**src/rtl/fetch_pkg.sv**
```systemverilog
// Shared types for the instruction-fetch sequencer: PC width, FSM states, FIFO entry.
package fetch_pkg;

    localparam int unsigned PC_W = 16;

    typedef logic [PC_W-1:0] pc_t;

    typedef enum logic [1:0] {
        StIdle,
        StReq,
        StWait,
        StDrain
    } fetch_state_e;

    typedef struct packed {
        pc_t data;
        pc_t pc;
    } fetch_entry_t;

endpackage

```
**src/rtl/fetch_pc_sequencer_if.sv**
```systemverilog
// Instruction-memory request/response and decode-side handshake of the fetch sequencer.
interface fetch_pc_sequencer_if;
    import fetch_pkg::*;

    logic imem_req;
    pc_t  imem_addr;
    logic imem_gnt;
    logic imem_rvalid;
    pc_t  imem_rdata;
    logic instr_valid;
    pc_t  instr_data;
    pc_t  instr_pc;
    logic instr_ready;

    // Sequencer side.
    modport master (
        output imem_req, imem_addr, instr_valid, instr_data, instr_pc,
        input  imem_gnt, imem_rvalid, imem_rdata, instr_ready
    );

    // Memory and decode side.
    modport slave (
        input  imem_req, imem_addr, instr_valid, instr_data, instr_pc,
        output imem_gnt, imem_rvalid, imem_rdata, instr_ready
    );

endinterface

```
**src/rtl/fetch_addr_adder.sv**
```systemverilog
// Kogge-Stone parallel-prefix adder shared by PC increment and redirect target computation.
module fetch_addr_adder import fetch_pkg::*; #(
    parameter int unsigned WIDTH = PC_W
) (
    input  logic [WIDTH-1:0] a,
    input  logic [WIDTH-1:0] b,
    input  logic             cin,
    output logic [WIDTH-1:0] sum,
    output logic             carry
);

    localparam int unsigned LEVELS = $clog2(WIDTH);

    logic [WIDTH-1:0] half_sum;
    logic [WIDTH-1:0] grp_gen;
    logic [WIDTH-1:0] grp_prop;
    logic [WIDTH-1:0] lvl_gen;
    logic [WIDTH-1:0] lvl_prop;
    logic [WIDTH-1:0] nxt_gen;
    logic [WIDTH-1:0] nxt_prop;
    logic [WIDTH:0]   carries;

    // Prefix tree: after level l each bit holds group generate/propagate over 2^(l+1) bits.
    always_comb begin
        lvl_gen  = a & b;
        lvl_prop = a ^ b;
        nxt_gen  = lvl_gen;
        nxt_prop = lvl_prop;
        for (int l = 0; l < int'(LEVELS); l++) begin
            nxt_gen  = lvl_gen;
            nxt_prop = lvl_prop;
            for (int i = 0; i < int'(WIDTH); i++) begin
                if (i >= (1 << l)) begin
                    nxt_gen[i]  = lvl_gen[i] | (lvl_prop[i] & lvl_gen[i - (1 << l)]);
                    nxt_prop[i] = lvl_prop[i] & lvl_prop[i - (1 << l)];
                end
            end
            lvl_gen  = nxt_gen;
            lvl_prop = nxt_prop;
        end
        grp_gen  = lvl_gen;
        grp_prop = lvl_prop;
    end

    assign half_sum            = a ^ b;
    assign carries[0]          = cin;
    assign carries[WIDTH:1]    = grp_gen | (grp_prop & {WIDTH{cin}});
    assign sum                 = half_sum ^ carries[WIDTH-1:0];
    assign carry               = carries[WIDTH];

endmodule

```
**src/rtl/fetch_pc_sequencer.sv**
```systemverilog
// Instruction-fetch sequencer: owns the PC, issues one-outstanding fetches, buffers words for decode.
module fetch_pc_sequencer import fetch_pkg::*; #(
    parameter pc_t         RESET_VEC  = 16'h0000,
    parameter pc_t         INC_STEP   = 16'd1,
    parameter int unsigned FIFO_DEPTH = 2
) (
    input  logic                  clk,
    input  logic                  rst_n,
    input  logic                  start,
    input  logic                  redirect_valid,
    input  pc_t                   redirect_base,
    input  pc_t                   redirect_offset,
    fetch_pc_sequencer_if.master  bus,
    output logic                  pc_wrap,
    output logic                  busy
);

    localparam int unsigned PTR_W = $clog2(FIFO_DEPTH);
    localparam int unsigned CNT_W = PTR_W + 1;
    localparam logic [CNT_W-1:0] DEPTH_CNT = CNT_W'(FIFO_DEPTH);

    fetch_state_e     state_q;
    pc_t              pc_q;
    pc_t              req_pc_q;
    logic             wrap_q;

    fetch_entry_t     fifo_mem [FIFO_DEPTH];
    logic [PTR_W-1:0] wr_ptr_q;
    logic [PTR_W-1:0] rd_ptr_q;
    logic [CNT_W-1:0] count_q;

    pc_t              add_a;
    pc_t              add_b;
    pc_t              add_sum;
    logic             add_carry;

    logic             req;
    logic             gnt_fire;
    logic             push;
    logic             pop;
    logic             flush;

    // Redirect owns the adder whenever present; otherwise it produces PC + INC_STEP.
    always_comb begin
        add_a = pc_q;
        add_b = INC_STEP;
        if (redirect_valid) begin
            add_a = redirect_base;
            add_b = redirect_offset;
        end
    end

    fetch_addr_adder #(
        .WIDTH (PC_W)
    ) u_adder (
        .a     (add_a),
        .b     (add_b),
        .cin   (1'b0),
        .sum   (add_sum),
        .carry (add_carry)
    );

    // Request only when a FIFO slot is free for the response; redirect flushes the buffer.
    always_comb begin
        req      = (state_q == StReq) && (count_q < DEPTH_CNT);
        gnt_fire = req && bus.imem_gnt;
        flush    = redirect_valid;
        push     = (state_q == StWait) && bus.imem_rvalid && !redirect_valid;
        pop      = (count_q != '0) && bus.instr_ready;
    end

    // Fetch FSM with PC, in-flight request PC and sticky wrap flag.
    always_ff @(posedge clk or negedge rst_n) begin
        if (!rst_n) begin
            state_q  <= StIdle;
            pc_q     <= RESET_VEC;
            req_pc_q <= '0;
            wrap_q   <= 1'b0;
        end else begin
            case (state_q)
                StIdle: begin
                    if (redirect_valid) begin
                        pc_q    <= add_sum;
                        wrap_q  <= 1'b0;
                        state_q <= StReq;
                    end else if (start) begin
                        pc_q    <= RESET_VEC;
                        wrap_q  <= 1'b0;
                        state_q <= StReq;
                    end
                end
                StReq: begin
                    if (redirect_valid) begin
                        // A request granted this very cycle still owes a response: drain it.
                        pc_q    <= add_sum;
                        wrap_q  <= 1'b0;
                        state_q <= gnt_fire ? StDrain : StReq;
                    end else if (gnt_fire) begin
                        pc_q     <= add_sum;
                        req_pc_q <= pc_q;
                        wrap_q   <= wrap_q | add_carry;
                        state_q  <= StWait;
                    end
                end
                StWait, StDrain: begin
                    if (redirect_valid) begin
                        pc_q    <= add_sum;
                        wrap_q  <= 1'b0;
                        state_q <= bus.imem_rvalid ? StReq : StDrain;
                    end else if (bus.imem_rvalid) begin
                        state_q <= StReq;
                    end
                end
                default: state_q <= StIdle;
            endcase
        end
    end

    // Instruction buffer: circular pointers plus occupancy count.
    always_ff @(posedge clk or negedge rst_n) begin
        if (!rst_n) begin
            wr_ptr_q <= '0;
            rd_ptr_q <= '0;
            count_q  <= '0;
            for (int i = 0; i < int'(FIFO_DEPTH); i++) begin
                fifo_mem[i] <= '0;
            end
        end else if (flush) begin
            wr_ptr_q <= '0;
            rd_ptr_q <= '0;
            count_q  <= '0;
        end else begin
            if (push) begin
                fifo_mem[wr_ptr_q] <= '{data: bus.imem_rdata, pc: req_pc_q};
                wr_ptr_q           <= wr_ptr_q + PTR_W'(1);
            end
            if (pop) begin
                rd_ptr_q <= rd_ptr_q + PTR_W'(1);
            end
            count_q <= count_q + CNT_W'(push) - CNT_W'(pop);
        end
    end

    assign bus.imem_req    = req;
    assign bus.imem_addr   = pc_q;
    assign bus.instr_valid = (count_q != '0);
    assign bus.instr_data  = fifo_mem[rd_ptr_q].data;
    assign bus.instr_pc    = fifo_mem[rd_ptr_q].pc;
    assign pc_wrap         = wrap_q;
    assign busy            = (state_q != StIdle);

endmodule
```
**src/flat_wrapper.sv**
```systemverilog
// flat-port wrapper written by rule: the top's interface ports become plain ports
module fetch_pc_sequencer_flat import fetch_pkg::*;
#(
    parameter pc_t         RESET_VEC  = 16'h0000,
    parameter pc_t         INC_STEP   = 16'd1,
    parameter int unsigned FIFO_DEPTH = 2
)
  (clk, rst_n, start, redirect_valid, redirect_base, redirect_offset, pc_wrap, busy, bus_imem_req, bus_imem_addr, bus_instr_valid, bus_instr_data, bus_instr_pc, bus_imem_gnt, bus_imem_rvalid, bus_imem_rdata, bus_instr_ready);
  fetch_pc_sequencer_if bus_i ();
  input  logic clk;
  input  logic rst_n;
  input  logic start;
  input  logic redirect_valid;
  input  pc_t redirect_base;
  input  pc_t redirect_offset;
  output logic pc_wrap;
  output logic busy;
  output wire logic [$bits(bus_i.imem_req)-1:0] bus_imem_req;
  output wire logic [$bits(bus_i.imem_addr)-1:0] bus_imem_addr;
  output wire logic [$bits(bus_i.instr_valid)-1:0] bus_instr_valid;
  output wire logic [$bits(bus_i.instr_data)-1:0] bus_instr_data;
  output wire logic [$bits(bus_i.instr_pc)-1:0] bus_instr_pc;
  input wire logic [$bits(bus_i.imem_gnt)-1:0] bus_imem_gnt;
  input wire logic [$bits(bus_i.imem_rvalid)-1:0] bus_imem_rvalid;
  input wire logic [$bits(bus_i.imem_rdata)-1:0] bus_imem_rdata;
  input wire logic [$bits(bus_i.instr_ready)-1:0] bus_instr_ready;
  assign bus_imem_req = bus_i.imem_req;
  assign bus_imem_addr = bus_i.imem_addr;
  assign bus_instr_valid = bus_i.instr_valid;
  assign bus_instr_data = bus_i.instr_data;
  assign bus_instr_pc = bus_i.instr_pc;
  assign bus_i.imem_gnt = bus_imem_gnt;
  assign bus_i.imem_rvalid = bus_imem_rvalid;
  assign bus_i.imem_rdata = bus_imem_rdata;
  assign bus_i.instr_ready = bus_instr_ready;
  fetch_pc_sequencer #(.RESET_VEC(RESET_VEC), .INC_STEP(INC_STEP), .FIFO_DEPTH(FIFO_DEPTH)) u_core (.clk(clk), .rst_n(rst_n), .start(start), .redirect_valid(redirect_valid), .redirect_base(redirect_base), .redirect_offset(redirect_offset), .bus(bus_i), .pc_wrap(pc_wrap), .busy(busy));
endmodule
```
**config.mk**
```make
export PLATFORM = asap7
export DESIGN_NAME = fetch_pc_sequencer_flat
export DESIGN_NICKNAME = d
export VERILOG_FILES = /design/src/rtl/fetch_pkg.sv /design/src/rtl/fetch_pc_sequencer_if.sv /design/src/rtl/fetch_addr_adder.sv /design/src/rtl/fetch_pc_sequencer.sv /design/src/flat_wrapper.sv
export SDC_FILE = /design/constraint.sdc
export NUM_CORES = 1
export LEC_CHECK = 0
export BUFFER_PORTS_ARGS = -buffer_cell BUFx4_ASAP7_75t_R
export CORE_ASPECT_RATIO = 0.75
export CORE_MARGIN = 0.75
export CORE_UTILIZATION = 43
export CORNER = BC
export CTS_BUF_LIST = BUFx4_ASAP7_75t_R BUFx8_ASAP7_75t_R
export CTS_CLUSTER_SIZE = 12
export DETAILED_ROUTE_END_ITERATION = 7
export PLACE_DENSITY = 0.76
export SYNTH_ARGS = -nofsm -noshare
export SYNTH_HDL_FRONTEND = slang
export SYNTH_SLANG_ARGS = --single-unit
```
**constraint.sdc**
```tcl
# times in ps, capacitances in fF
create_clock -name clk -period 370 [get_ports clk]
set_clock_uncertainty 15 [all_clocks]
set_input_delay 92.5 -clock clk [delete_from_list [all_inputs] [get_ports clk]]
set_output_delay 92.5 -clock clk [all_outputs]
set_load 2 [all_outputs]
```
**asap7_excerpts/config.mk**
```make
# Some lines of asap7/config.mk
# The design's config.mk overrides what is set with ?=.
export DONT_USE_CELLS          = *x1p*_ASAP7* *xp*_ASAP7*
export DONT_USE_CELLS          += SDF* ICG*
export IO_PLACER_H             ?= M4
export IO_PLACER_V             ?= M5
export PLACE_DENSITY ?= 0.60
export MIN_ROUTING_LAYER       ?= M2
export MIN_CLK_ROUTING_LAYER   ?= M4
export MAX_ROUTING_LAYER       ?= M7
```
**asap7_excerpts/tech.lef**
```lef
# Some lines of asap7/lef/asap7_tech_1x_201209.lef
LAYER M2
  TYPE ROUTING ;
  DIRECTION HORIZONTAL ;
  WIDTH 0.018 ;
  PITCH 0.045 0.036 ;
END M2
LAYER M3
  TYPE ROUTING ;
  DIRECTION VERTICAL ;
  PITCH 0.036 ;
  WIDTH 0.018 ;
END M3
LAYER M4
  TYPE ROUTING ;
  DIRECTION HORIZONTAL ;
  PITCH 0.048 ;
  WIDTH 0.024 ;
END M4
LAYER M5
  TYPE ROUTING ;
  DIRECTION VERTICAL ;
  PITCH 0.048 ;
  WIDTH 0.024 ;
END M5
LAYER M6
  TYPE ROUTING ;
  DIRECTION HORIZONTAL ;
  PITCH 0.064 ;
  WIDTH 0.032 ;
END M6
LAYER M7
  TYPE ROUTING ;
  DIRECTION VERTICAL ;
  PITCH 0.064 ;
  WIDTH 0.032 ;
  TYPE ROUTING ;
  DIRECTION VERTICAL ;
END M7
# Some lines of asap7/lef/asap7sc7p5t_28_R_1x_220121a.lef
SITE asap7sc7p5t
  CLASS CORE ;
  SIZE 0.054 BY 0.270 ;
END asap7sc7p5t
```
**asap7_excerpts/setRC.tcl**
```tcl
# Some lines of asap7/setRC.tcl
# Resistance in kohm and capacitance in fF, per um of wire. Final timing uses extracted values instead.
set_layer_rc -layer M2 -resistance 4.62311E-02 -capacitance 1.84542E-01
set_layer_rc -layer M3 -resistance 3.63251E-02 -capacitance 1.53955E-01
set_layer_rc -layer M4 -resistance 2.03083E-02 -capacitance 1.89434E-01
set_layer_rc -layer M5 -resistance 1.93005E-02 -capacitance 1.71593E-01
set_layer_rc -layer M6 -resistance 1.18619E-02 -capacitance 1.76146E-01
set_layer_rc -layer M7 -resistance 1.25311E-02 -capacitance 1.47030E-01
set_wire_rc -signal -resistance 3.23151E-02 -capacitance 1.73323E-01
set_wire_rc -clock -resistance 5.13971E-02 -capacitance 1.44549E-01
```
**asap7_excerpts/cells.lib**
```liberty
/* Parts of the Liberty data used for synthesis and timing (excerpt, values as in the source).
   Cells: for some kinds of gate, the type with the most total area after synthesis of the first
   run. It also covers part of the worst setup path after synthesis of the first run. Some of that
   path's arcs have their delay table, with only the index points near the path's slews and loads.
   Where several tables fit an arc's edges, the slowest sets its delay; tables that set no delay on
   this path are left out. Units and nominal conditions, the same in each file, are given once.
   Other cells, attributes and tables are omitted. */
/* asap7/lib/NLDM/asap7sc7p5t_AO_RVT_FF_nldm_211120.lib.gz */
library (asap7sc7p5t_AO_RVT_FF_nldm_211120) {
  delay_model : table_lookup;
  capacitive_load_unit (1,ff);
  leakage_power_unit : "1pW";
  time_unit : "1ps";
  voltage_unit : "1V";
  nom_temperature : 0;
  nom_voltage : 0.77;
  operating_conditions (PVT_0P77V_0C) {
    process : 1;
    temperature : 0;
    voltage : 0.77;
  }
  lu_table_template (delay_template_7x7_x1) {
    variable_1 : input_net_transition;
    variable_2 : total_output_net_capacitance;
  }
  cell (AO21x1_ASAP7_75t_R) {
    area : 0.08748;
    leakage_power () {
      value : 82.0151;
    }
    pin (Y) {
      direction : output;
      function : "(A1 * A2) + (B)";
      max_capacitance : 46.08;
      timing () {
        related_pin : "A1";
        timing_sense : positive_unate;
        timing_type : combinational;
        cell_fall (delay_template_7x7_x1) {
          index_1 ("10, 20");
          index_2 ("0.72, 1.44");
          values ( \
            "15.7496, 17.9323", \
            "18.6259, 20.8265" \
          );
        }
      }
    }
    pin (A1) {
      direction : input;
      capacitance : 0.620008;
      rise_capacitance : 0.620008;
      fall_capacitance : 0.611597;
    }
    pin (A2) {
      direction : input;
      capacitance : 0.634173;
      rise_capacitance : 0.634173;
      fall_capacitance : 0.634001;
    }
    pin (B) {
      direction : input;
      capacitance : 0.634463;
      rise_capacitance : 0.626818;
      fall_capacitance : 0.634463;
    }
  }
  cell (AO221x1_ASAP7_75t_R) {
    area : 0.1458;
    pin (Y) {
      direction : output;
      function : "(A1 * A2) + (B1 * B2) + (C)";
      max_capacitance : 46.08;
      timing () {
        related_pin : "B1";
        timing_sense : positive_unate;
        timing_type : combinational;
        when : "(A1 * !A2 * B2 * !C)";
        cell_fall (delay_template_7x7_x1) {
          index_1 ("5, 10, 20");
          index_2 ("1.44, 2.88, 5.76");
          values ( \
            "21.4987, 25.7485, 33.1131", \
            "22.728, 26.9718, 34.3538", \
            "25.516, 29.7602, 37.0739" \
          );
        }
      }
    }
    pin (A1) {
      direction : input;
      capacitance : 0.524398;
      rise_capacitance : 0.51688;
      fall_capacitance : 0.524398;
    }
    pin (A2) {
      direction : input;
      capacitance : 0.490212;
      rise_capacitance : 0.487368;
      fall_capacitance : 0.490212;
    }
    pin (B1) {
      direction : input;
      capacitance : 0.570435;
      rise_capacitance : 0.570421;
      fall_capacitance : 0.570435;
    }
    pin (B2) {
      direction : input;
      capacitance : 0.537586;
      rise_capacitance : 0.537586;
      fall_capacitance : 0.532511;
    }
    pin (C) {
      direction : input;
      capacitance : 0.534412;
      rise_capacitance : 0.526688;
      fall_capacitance : 0.534412;
    }
  }
  cell (AO22x1_ASAP7_75t_R) {
    area : 0.13122;
    pin (Y) {
      direction : output;
      function : "(A1 * A2) + (B1 * B2)";
      max_capacitance : 46.08;
      timing () {
        related_pin : "B2";
        timing_sense : positive_unate;
        timing_type : combinational;
        when : "(!A1 * A2 * B1)";
        cell_rise (delay_template_7x7_x1) {
          index_1 ("5, 10, 20");
          index_2 ("0.72, 1.44");
          values ( \
            "15.1208, 17.6357", \
            "16.5973, 19.1148", \
            "19.216, 21.7219" \
          );
        }
      }
    }
    pin (A1) {
      direction : input;
      capacitance : 0.415121;
      rise_capacitance : 0.415121;
      fall_capacitance : 0.414887;
    }
    pin (A2) {
      direction : input;
      capacitance : 0.451093;
      rise_capacitance : 0.445555;
      fall_capacitance : 0.451093;
    }
    pin (B1) {
      direction : input;
      capacitance : 0.439486;
      rise_capacitance : 0.439486;
      fall_capacitance : 0.434294;
    }
    pin (B2) {
      direction : input;
      capacitance : 0.466129;
      rise_capacitance : 0.466129;
      fall_capacitance : 0.465552;
    }
  }
  cell (AO32x2_ASAP7_75t_R) {
    area : 0.13122;
    pin (Y) {
      direction : output;
      function : "(A1 * A2 * A3) + (B1 * B2)";
      max_capacitance : 92.16;
      timing () {
        related_pin : "A3";
        timing_sense : positive_unate;
        timing_type : combinational;
        when : "(A1 * A2 * B1 * !B2)";
        cell_fall (delay_template_7x7_x1) {
          index_1 ("5, 10, 20");
          index_2 ("1.44, 2.88, 5.76, 11.52");
          values ( \
            "26.8029, 29.7058, 34.3485, 42.1359", \
            "27.9982, 30.8983, 35.5375, 43.3161", \
            "30.4311, 33.332, 37.9802, 45.7864" \
          );
        }
      }
    }
    pin (A1) {
      direction : input;
      capacitance : 0.561922;
      rise_capacitance : 0.557314;
      fall_capacitance : 0.561922;
    }
    pin (A2) {
      direction : input;
      capacitance : 0.469544;
      rise_capacitance : 0.469544;
      fall_capacitance : 0.466521;
    }
    pin (A3) {
      direction : input;
      capacitance : 0.517215;
      rise_capacitance : 0.517215;
      fall_capacitance : 0.513595;
    }
    pin (B1) {
      direction : input;
      capacitance : 0.487359;
      rise_capacitance : 0.487359;
      fall_capacitance : 0.487201;
    }
    pin (B2) {
      direction : input;
      capacitance : 0.443631;
      rise_capacitance : 0.443631;
      fall_capacitance : 0.438858;
    }
  }
  cell (AO33x2_ASAP7_75t_R) {
    area : 0.1458;
    pin (Y) {
      direction : output;
      function : "(A1 * A2 * A3) + (B1 * B2 * B3)";
      max_capacitance : 92.16;
      timing () {
        related_pin : "B1";
        timing_sense : positive_unate;
        timing_type : combinational;
        when : "(A1 * A2 * !A3 * B2 * B3)";
        cell_fall (delay_template_7x7_x1) {
          index_1 ("5, 10, 20");
          index_2 ("1.44, 2.88");
          values ( \
            "27.2488, 30.1727", \
            "28.4671, 31.4272", \
            "31.3055, 34.2609" \
          );
        }
      }
    }
    pin (A1) {
      direction : input;
      capacitance : 0.545852;
      rise_capacitance : 0.540959;
      fall_capacitance : 0.545852;
    }
    pin (A2) {
      direction : input;
      capacitance : 0.48147;
      rise_capacitance : 0.48147;
      fall_capacitance : 0.478782;
    }
    pin (A3) {
      direction : input;
      capacitance : 0.514887;
      rise_capacitance : 0.514887;
      fall_capacitance : 0.511435;
    }
    pin (B1) {
      direction : input;
      capacitance : 0.579361;
      rise_capacitance : 0.578952;
      fall_capacitance : 0.579361;
    }
    pin (B2) {
      direction : input;
      capacitance : 0.521092;
      rise_capacitance : 0.521092;
      fall_capacitance : 0.514242;
    }
    pin (B3) {
      direction : input;
      capacitance : 0.542474;
      rise_capacitance : 0.542474;
      fall_capacitance : 0.534776;
    }
  }
}
/* asap7/lib/NLDM/asap7sc7p5t_OA_RVT_FF_nldm_211120.lib.gz */
library (asap7sc7p5t_OA_RVT_FF_nldm_211120) {
  cell (OA21x2_ASAP7_75t_R) {
    area : 0.10206;
    leakage_power () {
      value : 118.393;
    }
    pin (Y) {
      direction : output;
      function : "(A1 * B) + (A2 * B)";
      max_capacitance : 92.16;
    }
    pin (A1) {
      direction : input;
      capacitance : 0.618357;
      rise_capacitance : 0.61012;
      fall_capacitance : 0.618357;
    }
    pin (A2) {
      direction : input;
      capacitance : 0.64849;
      rise_capacitance : 0.64849;
      fall_capacitance : 0.648421;
    }
    pin (B) {
      direction : input;
      capacitance : 0.636321;
      rise_capacitance : 0.636321;
      fall_capacitance : 0.629252;
    }
  }
}
/* asap7/lib/NLDM/asap7sc7p5t_SIMPLE_RVT_FF_nldm_211120.lib.gz */
library (asap7sc7p5t_SIMPLE_RVT_FF_nldm_250407) {
  lu_table_template (delay_template_7x7) {
    variable_1 : input_net_transition;
    variable_2 : total_output_net_capacitance;
  }
  cell (AND2x2_ASAP7_75t_R) {
    area : 0.08748;
    cell_leakage_power : 91.3895;
    leakage_power () {
      value : 91.3895;
    }
    pin (Y) {
      direction : output;
      function : "(A * B)";
      max_capacitance : 92.16;
    }
    pin (A) {
      direction : input;
      capacitance : 0.565527;
      rise_capacitance : 0.565527;
      fall_capacitance : 0.554236;
    }
    pin (B) {
      direction : input;
      capacitance : 0.577011;
      rise_capacitance : 0.576139;
      fall_capacitance : 0.577011;
    }
  }
  cell (NAND2x1_ASAP7_75t_R) {
    area : 0.08748;
    cell_leakage_power : 73.0228;
    leakage_power () {
      value : 73.0228;
    }
    pin (Y) {
      direction : output;
      function : "(!A) + (!B)";
      max_capacitance : 46.08;
    }
    pin (A) {
      direction : input;
      capacitance : 1.07898;
      rise_capacitance : 1.07898;
      fall_capacitance : 1.04531;
    }
    pin (B) {
      direction : input;
      capacitance : 1.08055;
      rise_capacitance : 1.07894;
      fall_capacitance : 1.08055;
    }
  }
  cell (XOR2x2_ASAP7_75t_R) {
    area : 0.16038;
    pin (Y) {
      direction : output;
      function : "(A * !B) + (!A * B)";
      max_capacitance : 92.16;
      timing () {
        related_pin : "B";
        timing_sense : non_unate;
        timing_type : combinational;
        cell_rise (delay_template_7x7) {
          index_1 ("5, 10, 20");
          index_2 ("1.44, 2.88, 5.76");
          values ( \
            "23.7563, 26.3745, 30.8549", \
            "25.3921, 28.0178, 32.4869", \
            "28.3523, 30.9757, 35.4471" \
          );
        }
      }
      timing () {
        related_pin : "B";
        timing_sense : negative_unate;
        timing_type : combinational;
        when : "A";
        cell_fall (delay_template_7x7) {
          index_1 ("5, 10");
          index_2 ("1.44, 2.88");
          values ( \
            "19.3111, 21.4655", \
            "20.2357, 22.3915" \
          );
        }
      }
    }
    pin (A) {
      direction : input;
      capacitance : 0.995826;
      rise_capacitance : 0.918719;
      fall_capacitance : 0.995826;
    }
    pin (B) {
      direction : input;
      capacitance : 1.08174;
      rise_capacitance : 1.08174;
      fall_capacitance : 1.0752;
    }
  }
}
/* asap7/lib/NLDM/asap7sc7p5t_SEQ_RVT_FF_nldm_220123.lib */
library (asap7sc7p5t_SEQ_RVT_FF_nldm_220123) {
  cell (DFFASRHQNx1_ASAP7_75t_R) {
    area : 0.37908;
    leakage_power () {
      value : 190.671;
    }
    pin (QN) {
      direction : output;
      function : "IQN";
      max_capacitance : 46.08;
    }
    pin (CLK) {
      direction : input;
      capacitance : 0.503152;
      rise_capacitance : 0.503152;
      fall_capacitance : 0.502958;
    }
    pin (D) {
      direction : input;
      capacitance : 0.623429;
      rise_capacitance : 0.623429;
      fall_capacitance : 0.620511;
    }
    pin (RESETN) {
      direction : input;
      capacitance : 0.802909;
      rise_capacitance : 0.802909;
      fall_capacitance : 0.800303;
    }
    pin (SETN) {
      direction : input;
      capacitance : 1.16446;
      rise_capacitance : 1.16211;
      fall_capacitance : 1.16446;
    }
    ff (IQN,IQNN) {
      clear : "!SETN";
      clocked_on : "CLK";
      next_state : "!D";
      preset : "!RESETN";
    }
  }
}
```
Cells and area after synthesis of the first run, for the excerpt's cell types

Instances and area:

| library cell     | count | area (µm²) |
|---|---|---|
| DFFASRHQNx1      | 103   | 39.045 |
| OA21x2           | 81    | 8.267 |
| NAND2x1          | 93    | 8.136 |
| AO21x1           | 45    | 3.937 |
| AND2x2           | 37    | 3.237 |
| AO22x1           | 9     | 1.181 |
| XOR2x2           | 6     | 0.962 |
| AO221x1          | 5     | 0.729 |
| AO33x2           | 1     | 0.146 |
| AO32x2           | 1     | 0.131 |
| other types (32) | 248   | 23.270 |
| all cells        | 629   | 89.040 |

Worst setup path after synthesis of the first run, arc by arc

OpenSTA, ideal clock, no wires.

Path kind: input to register
Input arrival: 92.5 ps

Arcs:

| library cell | pins    | edges        | input transition (ps) | fanout | output load (fF) | arc delay (ps) | arrival at the output (ps) |
|---|---|---|---|---|---|---|---|
| XOR2x2       | B to Y  | rise to fall | 0.0                   | 2      | 1.65             | 18.7           | 111.2 |
| AO221x1      | B1 to Y | fall to fall | 9.1                   | 4      | 2.78             | 26.5           | 137.7 |
| AO33x2       | B1 to Y | fall to fall | 18.7                  | 2      | 1.59             | 31.2           | 168.9 |
| AO32x2       | A3 to Y | fall to fall | 11.6                  | 5      | 4.42             | 33.8           | 202.7 |
| AO21x1       | A1 to Y | fall to fall | 17.9                  | 1      | 1.08             | 19.1           | 221.8 |
| XOR2x2       | B to Y  | fall to rise | 9.0                   | 1      | 0.47             | 23.3           | 245.1 |
| AO22x1       | B2 to Y | rise to rise | 6.2                   | 1      | 0.62             | 15.1           | 260.2 |

Data arrival time: 260.2 ps
Required time: 340.2 ps
Slack: 79.9 ps

==> reports/qor.txt, run 1 <==
Layout fillers -> 1118
Mapped Avg Cell Area -> 0.142 µm²
Total GRT Usage -> 0.0870
Hold Crit Class -> register to register
WP data required -> 263 ps
Final period util -> 0.920
maximum vdd drop -> 7570 µV
die height -> 14.0 µm
post-synthesis register bit count -> 103
Area after DPL -> 105 µm²
wire length on M4 -> 172 µm
M2 wire length -> 717 µm
Max-slew headroom -> 0.494
IO Count -> 107
Area Growth Syn to Fin -> 20.6%
CP arrival -> 233 ps
Core Region -> 201 µm²
R2R depth -> 7
Core Rows -> 45
Yosys warnings -> 1
M3 wire length -> 823 µm
overall overflow remaining after global route -> 0
final instance area -> 107 µm²
Setup violations, final -> 0
CTS tree -> done
CTS max path bufs -> 2
Tightest Pin Transition -> 162 ps
vias in the first global route -> 5880
Mapped Cells -> 629
layout cell share with drive strength beyond 1 -> 0.363
Highest Clock Rate -> 2.94 GHz
Final ANT Viol Nets -> 0
Initial Util -> 0.442
TritonRoute pass-1 iters -> 4
first-pass GRT wire length -> 2840 µm
Final WS setup -> 29.5 ps
critical path class -> register to output pin
crit path capture type -> output pin
fin util -> 0.533
pin count of the biggest net entering global routing -> 64
routed vias/inst -> 6.97
final hold vios -> 0
Final TNS setup -> 0 ps
WL/cell -> 1.92 µm
Final nets -> 877
postcts setup bufs -> 0
leakage -> 0.0591 µW
total wire length -> 1760 µm
PwrDens -> 15400 nW/µm²
# diodes -> 0
full die area -> 253 µm²
Worst-Skew Late Latency -> 52 ps
IO buf count -> 106
ys flop type -> DFFASRHQNx1
Setup WS pre-CTS -> 44.3 ps
final slew viol count -> 0
number of cells on the worst hold path -> 1
synth unique cells -> 42
hold_buf cts -> 0
Detail Placement HPWL -> 1300 µm
CTS Sinks -> 103
DRC viols -> 0
1st-iter DRT viols -> 111
Via Count -> 6392
Max FO, Critical Path -> 63
root buf cell -> BUFx4
sequential area share after synthesis -> 0.439
critical path startpoint category -> register
outcome -> finished clean
Synth Cell Area -> 89.0 µm²
post-cts resize count -> 0
CTS Buf Count -> 9
Routability Congestion -> 0.565
RSZ-0062 raised after global routing -> no
clock transition at the registers of the reported paths -> 26 ps
die width -> 18.1 µm
Final min period -> 340 ps
async set or reset register ratio after synthesis -> 1.00
htree depth -> 3
number of max-cap violations -> 0
==> logic make-up after synthesis <==
group	count (synthesis)	synth area share
other	1	0.000491
buffers and inverters	91	0.0580
XOR/XNOR	22	0.0400
flip-flops	103	0.439
AO/OA/AOI/OAI	196	0.242
adder cells (fa/ha/maj)	5	0.00737
AND/OR/NAND/NOR	211	0.214
==> critical path, stage by stage (launching register included) <==
cell and delay, ps:
DFFASRHQNx1 53, BUFx6f 31, NAND2x1 27, OA21x2 18, BUFx4 19
==> worst paths after layout <==
path                                          from                 endpoint  slack [ps]
max                                u_core.rd_ptr_q         bus_instr_pc[13]          30
min                            u_core.fifo_mem[45]      u_core.fifo_mem[45]          25
max reg2reg                u_core.bus.imem_addr[0]  u_core.bus.imem_addr[9]         115
min reg2reg                    u_core.fifo_mem[45]      u_core.fifo_mem[45]          25
max in group asynchronous                    rst_n      u_core.fifo_mem[42]         231
min in group asynchronous                    rst_n      u_core.fifo_mem[18]          38
==> synth_stat cells, types with 6 or more instances <==
cell	instances	area share
XNOR2x2	14	0.025
AO32x1	8	0.010
XOR2x2	6	0.011
OA211x2	7	0.0092
OR2x2	6	0.0059
NOR2x1	25	0.025
DFFASRHQNx1	103	0.44
AOI21x1	19	0.025
AND4x1	12	0.014
NAND2x1	93	0.091
AO22x1	9	0.013
INVx1	54	0.027
AND3x1	23	0.023
OA21x2	81	0.093
OAI21x1	8	0.010
AND2x2	37	0.036
AO21x1	45	0.044
BUFx2	31	0.025
==> placed cells by master, fill, tap and decap left out, types with 2 or more instances in the layout <==
cell type,instances
BUFx4,115
DFFASRHQNx1,103
TIEHIx1,103
NAND2x1,93
OA21x2,81
INVx1,54
AO21x1,45
AND2x2,37
NOR2x1,25
AND3x1,23
AOI21x1,19
XNOR2x2,14
AND4x1,12
AO22x1,9
OAI21x1,8
AO32x1,8
OA211x2,7
OR2x2,6
XOR2x2,6
BUFx6f,6
MAJx2,5
AO221x1,5
OR3x1,5
OR4x1,4
AO211x2,3
NAND3x1,3
INVx5,3
BUFx3,3
INVx3,2
INVx2,2
OA22x2,2
AO31x2,2
AND5x1,2
CKINVDCx5p33,2
==> stage by stage <==
step	hold slack (ps)	std cells	total power (µW)
detailed placement	25.1	901	1440
finish	25.3	917	1660
global route	26.5	917	1720
global placement	24.7	901	1440
floorplan	23.4	731	1200
CTS	25.4	917	1670
==> layer usage <==
layer / track usage / vias to the layer above / share of wire
M2: 0.217 / 3521 / 0.41
M3: 0.162 / 385 / 0.47
M1: - / 2411 / -
M4: 0.0285 / 75 / 0.098
M5: 0.0207 / 0 / 0.027
M7: 0 / - / 0
M6: 0 / 0 / 0
==> cell type report <==
| type | count | area, µm² | share of cell area |
|---|---|---|---|
| clock buffer | 9 | 0.919 | 0.00855 |
| clock inverter | 7 | 1.08 | 0.0100 |
| inverter | 56 | 2.49 | 0.0232 |
| multi-input combinational | 434 | 44.8 | 0.417 |
| sequential | 103 | 39.0 | 0.364 |
| tap | 90 | 2.62 | 0.0244 |
| tie | 103 | 4.51 | 0.0419 |
| timing repair buffer | 115 | 12.0 | 0.111 |
==> report_power, final <==
part | total [µW] | switching [µW] | internal (µW)
registers | 683 | 122 | 560
clock network | 230 | 156 | 73.4
logic | 746 | 310 | 436
total | 1660 | 588 | 1070
==> flip-flops by register name, summed over array words and instances, names as in the netlist <==
name                  cells
u_core.fifo_mem          64
u_core.state_q            2
u_core.pc_wrap            1
u_core.rd_ptr_q           1
u_core.bus.imem_addr     16
u_core.req_pc_q          16
u_core.count_q            2
u_core.wr_ptr_q           1
Power figures use the tool's default switching activity.
==> run 2: changes to the inputs <==
--- a/config.mk
+++ b/config.mk
@@ -5,6 +5,7 @@
 export SDC_FILE = /design/constraint.sdc
 export NUM_CORES = 1
 export LEC_CHECK = 0
+export ABC_AREA = 1
 export BUFFER_PORTS_ARGS = -buffer_cell BUFx4_ASAP7_75t_R
 export CORE_ASPECT_RATIO = 0.75
 export CORE_MARGIN = 0.75
@@ -13,7 +14,7 @@
 export CTS_BUF_LIST = BUFx4_ASAP7_75t_R BUFx8_ASAP7_75t_R
 export CTS_CLUSTER_SIZE = 12
 export DETAILED_ROUTE_END_ITERATION = 7
-export PLACE_DENSITY = 0.76
+export PLACE_DENSITY = 0.75
 export SYNTH_ARGS = -nofsm -noshare
 export SYNTH_HDL_FRONTEND = slang
 export SYNTH_SLANG_ARGS = --single-unit
==> reports/qor.txt, run 2 <==
R2R Setup Slk -> 112 ps (was 115 ps)
async set or reset register ratio after synthesis -> 1.00 (unchanged)
TritonRoute pass-1 iters -> 4 (unchanged)
CTS max path bufs -> 2 (unchanged)
M2 wire length -> 788 µm (was 717 µm)
largest stage delay on the critical path -> 46 ps (was 53 ps)
die height -> 14.6 µm (was 14.0 µm)
RSZ-0062 raised after global routing -> no (unchanged)
hold-critical path endpoint -> u_core.bus.imem_addr[5] (was u_core.fifo_mem[45])
WL/cell -> 1.82 µm (was 1.92 µm)
WP data required -> 263 ps (about the same)
root buf cell -> BUFx4 (unchanged)
pin count of the biggest net entering global routing -> 78 (was 64)
Tightest Pin Transition -> 211 ps (was 162 ps)
hold_buf cts -> 0 (unchanged)
Final nets -> 987 (was 877)
Routability Congestion -> 0.556 (was 0.565)
Final TNS setup -> 0 ps (unchanged)
sequential area share after synthesis -> 0.397 (was 0.439)
CTS tree -> done (unchanged)
most frequent cells in the layout -> BUFx4, DFFASRHQNx1, TIEHIx1, NOR2x1, NAND2x1 (was BUFx4, DFFASRHQNx1, TIEHIx1, NAND2x1, OA21x2)
CTS Sinks -> 103 (unchanged)
layout cell share with drive strength beyond 1 -> 0.295 (was 0.363)
Initial Util -> 0.435 (was 0.442)
commonest non-fill, non-tap cell in the layout -> BUFx4 (unchanged)
Reg power frac -> 0.356 (was 0.412)
Via Count -> 6807 (was 6392)
post-synthesis register bit count -> 103 (unchanged)
vias in the first global route -> 6619 (was 5880)
DRC viols -> 0 (unchanged)
synth unique cells -> 34 (was 42)
Mapped Avg Cell Area -> 0.135 µm² (was 0.142 µm²)
Final period util -> 0.824 (was 0.920)
number of cells on the worst hold path -> 1 (unchanged)
critical path class -> register to output pin (unchanged)
number of flip-flops in the largest register -> 64 (unchanged)
Mapped Cells -> 729 (was 629)
cell accounting for the most synthesized area -> DFFASRHQNx1 (unchanged)
RR Endpoint -> u_core.req_pc_q[1] (was u_core.bus.imem_addr[9])
Setup violations, final -> 0 (unchanged)
Core Region -> 226 µm² (was 201 µm²)
Synth Cell Area -> 98.3 µm² (was 89.0 µm²)
Worst-Skew Late Latency -> 52 ps (about the same)
Global Route M2 Usage -> 0.214 (was 0.217)
full die area -> 277 µm² (was 253 µm²)
number of max-cap violations -> 0 (unchanged)
outcome -> finished clean (unchanged)
# diodes -> 0 (unchanged)
Detail Placement HPWL -> 1450 µm (was 1300 µm)
Power Internal -> 1260 µW (was 1070 µW)
Largest Register -> u_core.fifo_mem (unchanged)
commonest cells in the synthesized netlist -> DFFASRHQNx1, NOR2x1, NAND2x1 (was DFFASRHQNx1, NAND2x1, OA21x2)
Yosys warnings -> 1 (unchanged)
final hold vios -> 0 (unchanged)
Core Rows -> 48 (was 45)
maximum vdd drop -> 3610 µV (was 7570 µV)
die width -> 19.0 µm (was 18.1 µm)
Synth area leaders -> DFFASRHQNx1, NOR2x1, NAND2x1 (was DFFASRHQNx1, OA21x2, NAND2x1)
crit path capture type -> output pin (unchanged)
total wire length -> 1880 µm (was 1760 µm)
IO buf count -> 106 (unchanged)
Comb pwr share -> 0.530 (was 0.450)
Hold Startpoint -> u_core.bus.imem_addr[5] (was u_core.fifo_mem[45])
CTS Buf Count -> 9 (unchanged)
cell with the most instances after synthesis -> DFFASRHQNx1 (unchanged)
clock transition at the registers of the reported paths -> 24 ps (was 26 ps)
Final Hold Slack -> 30.4 ps (was 25.3 ps)
Max FO, Critical Path -> 32 (was 63)
Final ANT Viol Nets -> 0 (unchanged)
Max-slew headroom -> 0.341 (was 0.494)
GR Util M4 -> 0.0281 (was 0.0285)
leakage -> 0.0624 µW (was 0.0591 µW)
Clk pwr share -> 0.114 (was 0.139)
Most Used Layer, Global Route -> M2 (unchanged)
Highest Clock Rate -> 3.28 GHz (was 2.94 GHz)
Net Sw Power -> 847 µW (was 588 µW)
critical path startpoint category -> register (unchanged)
htree depth -> 3 (unchanged)
overall overflow remaining after global route -> 0 (unchanged)
post-cts resize count -> 0 (unchanged)
Final min period -> 305 ps (was 340 ps)
final slew viol count -> 0 (unchanged)
Hold Crit Class -> register to register (unchanged)
reg-to-reg startpoint -> u_core.state_q[0] (was u_core.bus.imem_addr[0])
R2R depth -> 10 (was 7)
IO Count -> 107 (unchanged)
wire length on M4 -> 179 µm (was 172 µm)
1st-iter DRT viols -> 132 (was 111)
postcts setup bufs -> 0 (unchanged)
Total GRT Usage -> 0.0861 (was 0.0870)
Worst path slowest cell -> DFFASRHQNx1 (unchanged)
first-pass GRT wire length -> 3120 µm (was 2840 µm)
GRT M3 Usage -> 0.164 (was 0.162)
worst path cell trace -> BUFx3 -> AND2x2 -> AOI21x1 -> BUFx4 (was BUFx6f -> NAND2x1 -> OA21x2 -> BUFx4)
PwrDens -> 18100 nW/µm² (was 15400 nW/µm²)
post-synth top area share -> 0.397 (was 0.439)
CP arrival -> 197 ps (was 233 ps)
routed vias/inst -> 6.59 (was 6.97)
Switching Fraction -> 0.402 (was 0.355)
Area Growth Syn to Fin -> 18.4% (was 20.6%)
ys flop type -> DFFASRHQNx1 (unchanged)
M3 wire length -> 871 µm (was 823 µm)
[run 2: cell count changes after synthesis, moves of 13 or more]
cell | before | now
AND3x1 | 23 | 9
AOI21x1 | 19 | 54
BUFx2 | 31 | 17
INVx1 | 54 | 72
NOR2x1 | 25 | 99
OA21x2 | 81 | 40
OAI21x1 | 8 | 68
XNOR2x2 | 14 | 1
[run 2: worst max path at each step]
| stage | from | end | slack, ps |
|---|---|---|---|
| final | u_core.rd_ptr_q | bus_instr_pc[3] | 65 |
| after global routing | u_core.rd_ptr_q | bus_instr_pc[3] | 58 |
| after CTS | u_core.rd_ptr_q | bus_instr_pc[3] | 67 |
| after detailed placement | redirect_valid | u_core.fifo_mem[41] | 37 |
| after global placement | redirect_valid | u_core.bus.imem_addr[13] | 41 |
| after floorplan | redirect_valid | u_core.bus.imem_addr[13] | 89 |
[run 2: metal layers]
metal | up-vias | share of wire
M1 | 2644 | -
M2 | 3740 | 0.42
M3 | 350 | 0.46
M4 | 73 | 0.095
M5 | 0 | 0.023
M6 | 0 | 0
M7 | - | 0
[run 2: cells by family (layout without fill, tap and decap cells)]
family	after synthesis	in the layout	share of synthesized area
compound gates	228	228	0.251
xor+xnor	3	3	0.00490
buf+inv	114	220	0.0770
flops	103	103	0.397
other cells	1	103	0.000445
simple gates	280	280	0.269
[run 2: critical path, delay by kind of cell, from the launching register on]
| kind | cells | cell delay [ps] |
|---|---|---|
| buffers and inverters | 2 | 55 |
| DFF | 1 | 46 |
| AOI/OAI and AO/OA | 1 | 10 |
| and+or+nand+nor | 1 | 27 |
[run 2: power by group through the flow]
stage          registers, µW  logic (µW)  clock network [µW]
6_report                 750        1120                 239
5_1_grt                  759        1170                 255
4_1_cts                  751        1120                 243
3_5_place_dp             764        1120                   0
3_3_place_gp             763        1110                   0
2_1_floorplan            747         834                   0
[run 2: per-stage QoR]
step / power [µW] / utilization / instances / worst slack (ps) / area [µm²]
4_1_cts: 2120 / 0.515 / 1033 / 66.7 / 116
5_1_grt: 2190 / 0.515 / 1033 / 57.8 / 116
3_3_place_gp: 1880 / 0.505 / 1017 / 40.6 / 114
2_1_floorplan: 1580 / - / 831 / 89.3 / 103
6_report: 2110 / 0.515 / 1033 / 65.3 / 116
3_5_place_dp: 1880 / 0.505 / 1017 / 36.8 / 114
[run 2: area by class of cell]
class,count,area (µm²)
multi-input combinational,511,51.6
inverter,82,3.82
timing repair buffer,122,12.5
sequential,103,39.0
clock inverter,7,1.20
tap,96,2.80
clock buffer,9,0.919
tie,103,4.51
fill,1200,110
==> run 3: changes to the inputs <==
--- a/config.mk
+++ b/config.mk
@@ -14,7 +14,7 @@
 export CTS_BUF_LIST = BUFx4_ASAP7_75t_R BUFx8_ASAP7_75t_R
 export CTS_CLUSTER_SIZE = 12
 export DETAILED_ROUTE_END_ITERATION = 7
-export PLACE_DENSITY = 0.75
+export PLACE_DENSITY = 0.78
 export SYNTH_ARGS = -nofsm -noshare
 export SYNTH_HDL_FRONTEND = slang
 export SYNTH_SLANG_ARGS = --single-unit
==> constraint.sdc (replaced) <==
# times in ps, capacitances in fF
create_clock -name clk -period 250 [get_ports clk]
set_clock_uncertainty 15 [all_clocks]
set_input_delay 62.5 -clock clk [delete_from_list [all_inputs] [get_ports clk]]
set_output_delay 62.5 -clock clk [all_outputs]
set_load 2 [all_outputs]
==> reports/qor.txt, run 3 (synthesized netlist as in run 2, its figures left out) <==
failing checks -> negative setup slack
Final period util -> 1.03
number of flip-flops in the largest register -> 64 (unchanged)
Clk pwr share -> 0.108 (was 0.114)
R2R Setup Slk -> 18 ps (was 112 ps)
htree depth -> 3 (unchanged)
CTS max path bufs -> 2 (unchanged)
Worst-Skew Late Latency -> 53 ps (was 52 ps)
overall overflow remaining after global route -> 0 (unchanged)
Via Count -> 7276 (was 6807)
M2 wire length -> 846 µm (was 788 µm)
first-pass GRT wire length -> 3280 µm (was 3120 µm)
Power Total -> 3380 µW (was 2110 µW)
RSZ-0062 raised after global routing -> yes (was no)
# diodes -> 0 (unchanged)
Core Rows -> 48 (unchanged)
pin count of the biggest net entering global routing -> 44 (was 78)
WL/cell -> 1.76 µm (was 1.82 µm)
Setup WS pre-CTS -> -29.6 ps (was 36.8 ps)
most frequent cells in the layout -> DFFASRHQNx1, TIEHIx1, NOR2x1, NAND2x1, BUFx3 (was BUFx4, DFFASRHQNx1, TIEHIx1, NOR2x1, NAND2x1)
Switching Fraction -> 0.393 (was 0.402)
IO buf count -> 106 (unchanged)
Power Internal -> 2050 µW (was 1260 µW)
CP arrival -> 179 ps (was 197 ps)
Area Growth Syn to Fin -> 30.7% (was 18.4%)
total wire length -> 1980 µm (was 1880 µm)
Final WS setup -> -6.68 ps (was 65.3 ps)
Tightest Pin Transition -> 110 ps (was 211 ps)
Final min period -> 257 ps
Multi-input gate area -> 52.4 µm² (was 51.6 µm²)
largest stage delay on the critical path -> 45 ps (was 46 ps)
clock transition at the registers of the reported paths -> 24 ps (about the same)
number of max-cap violations -> 0 (unchanged)
Worst path slowest cell -> DFFASRHQNx1 (unchanged)
CTS tree -> done (unchanged)
final hold vios -> 0 (unchanged)
Initial Util -> 0.435 (unchanged)
layout cell share with drive strength beyond 1 -> 0.360 (was 0.295)
final instance area -> 128 µm² (was 116 µm²)
wire length on M4 -> 181 µm (was 179 µm)
Final Hold Slack -> 2.61 ps (was 30.4 ps)
DRC viols -> 0 (unchanged)
Largest Register -> u_core.fifo_mem (unchanged)
Detail Placement HPWL -> 1570 µm (was 1450 µm)
1st-iter DRT viols -> 134 (was 132)
WP data required -> 173 ps (was 263 ps)
critical path startpoint category -> register (unchanged)
Max FO, Critical Path -> 8 (was 32)
final slew viol count -> 0 (unchanged)
full die area -> 277 µm² (unchanged)
Routability Congestion -> 0.544 (was 0.556)
Reg power frac -> 0.326 (was 0.356)
hold_buf cts -> 0 (unchanged)
Setup violations, final -> 32 (was 0)
CTS Buf Count -> 9 (unchanged)
critical path class -> register to output pin (unchanged)
CTS Sinks -> 103 (unchanged)
Comb pwr share -> 0.566 (was 0.530)
crit path capture type -> output pin (unchanged)
die height -> 14.6 µm (unchanged)
root buf cell -> BUFx4 (unchanged)
Final nets -> 1082 (was 987)
IO Count -> 107 (unchanged)
maximum vdd drop -> 5940 µV (was 3610 µV)
Net Sw Power -> 1330 µW (was 847 µW)
routed vias/inst -> 6.45 (was 6.59)
outcome -> complete, but fails checks (was finished clean)
Seq. cell area -> 39.0 µm² (unchanged)
die width -> 19.0 µm (unchanged)
Core Region -> 226 µm² (unchanged)
Max-slew headroom -> 0.655 (was 0.341)
Total GRT Usage -> 0.0903 (was 0.0861)
TritonRoute pass-1 iters -> 3 (was 4)
vias in the first global route -> 6969 (was 6619)
M3 wire length -> 913 µm (was 871 µm)
Hold Crit Class -> input port to async pin (was register to register)
PwrDens -> 26300 nW/µm² (was 18100 nW/µm²)
Final ANT Viol Nets -> 0 (unchanged)
Layout fillers -> 1209 (was 1200)
worst path cell trace -> BUFx6f -> BUFx12f -> AND2x2 -> AOI21x1 -> BUFx4f (was BUFx3 -> AND2x2 -> AOI21x1 -> BUFx4)
Area after DPL -> 123 µm² (was 114 µm²)
leakage -> 0.0761 µW (was 0.0624 µW)
Highest Clock Rate -> 3.90 GHz
[run 3: cell count changes in the layout (fill, tap and decap cells not counted), sizes merged]
cell	delta
INV	-3
BUF	+95
CKINVDC	+3
[run 3: final cells by class]
type / instances / area share
multi-input combinational: 511 / 0.408
inverter: 82 / 0.0303
timing repair buffer: 217 / 0.179
sequential: 103 / 0.304
clock buffer: 9 / 0.00715
tap: 96 / 0.0218
clock inverter: 7 / 0.0148
tie: 103 / 0.0351
[run 3: final timing paths]
| check | from | to | cells after the start |
|---|---|---|---|
| worst max-delay path | u_core.rd_ptr_q | bus_instr_pc[9] | 5 |
| worst min-delay path | rst_n | u_core.fifo_mem[30] | 1 |
| worst max register to register | u_core.bus.imem_addr[4] | u_core.bus.imem_addr[12] | 11 |
| worst min register to register | u_core.bus.imem_addr[5] | u_core.bus.imem_addr[5] | 1 |
| max in group asynchronous | rst_n | u_core.fifo_mem[24] | 2 |
| min in group clk | bus_imem_rdata[0] | u_core.fifo_mem[48] | 2 |
[run 3: critical path, delay by kind of cell (launching register included)]
kind / cells / cell delay, ps
AO/OA/AOI/OAI: 1 / 11
buffers and inverters: 3 / 53
AND/OR/NAND/NOR: 1 / 16
flip-flops: 1 / 45
[run 3: stage by stage]
step / utilization / cells / setup TNS (ps)
3_5_place_dp: 0.542 / 1106 / -1425
3_3_place_gp: 0.542 / 1106 / -1378
2_1_floorplan: - / 831 / -0.718
6_report: 0.568 / 1128 / -117
5_1_grt: 0.568 / 1128 / -347
4_1_cts: 0.559 / 1127 / -214
[run 3: power by group through the flow]
stage	Combinational, µW	Clock (µW)	Sequential, µW
2_1_floorplan	1230	0	1110
3_3_place_gp	1830	0	1110
3_5_place_dp	1840	0	1110
4_1_cts	1860	370	1090
5_1_grt	2000	387	1120
6_report	1910	365	1100
[run 3: repair_timing]
item / 4_1_cts / 5_1_grt
resized for setup: 18 / 58
pin swaps: 0 / 5
cloned: 3 / 1
setup buffers: 2 / 0
hold endpoints to repair: 0 / 0
setup endpoints to repair: 32 / 32
[run 3: layer usage]
metal / track usage / vias to the layer above / share of wire
M7: 0 / - / 0
M4: 0.0243 / 69 / 0.091
M6: 0 / 0 / 0
M3: 0.172 / 394 / 0.46
M1: - / 2834 / -
M2: 0.230 / 3979 / 0.43
M5: 0.0146 / 0 / 0.021
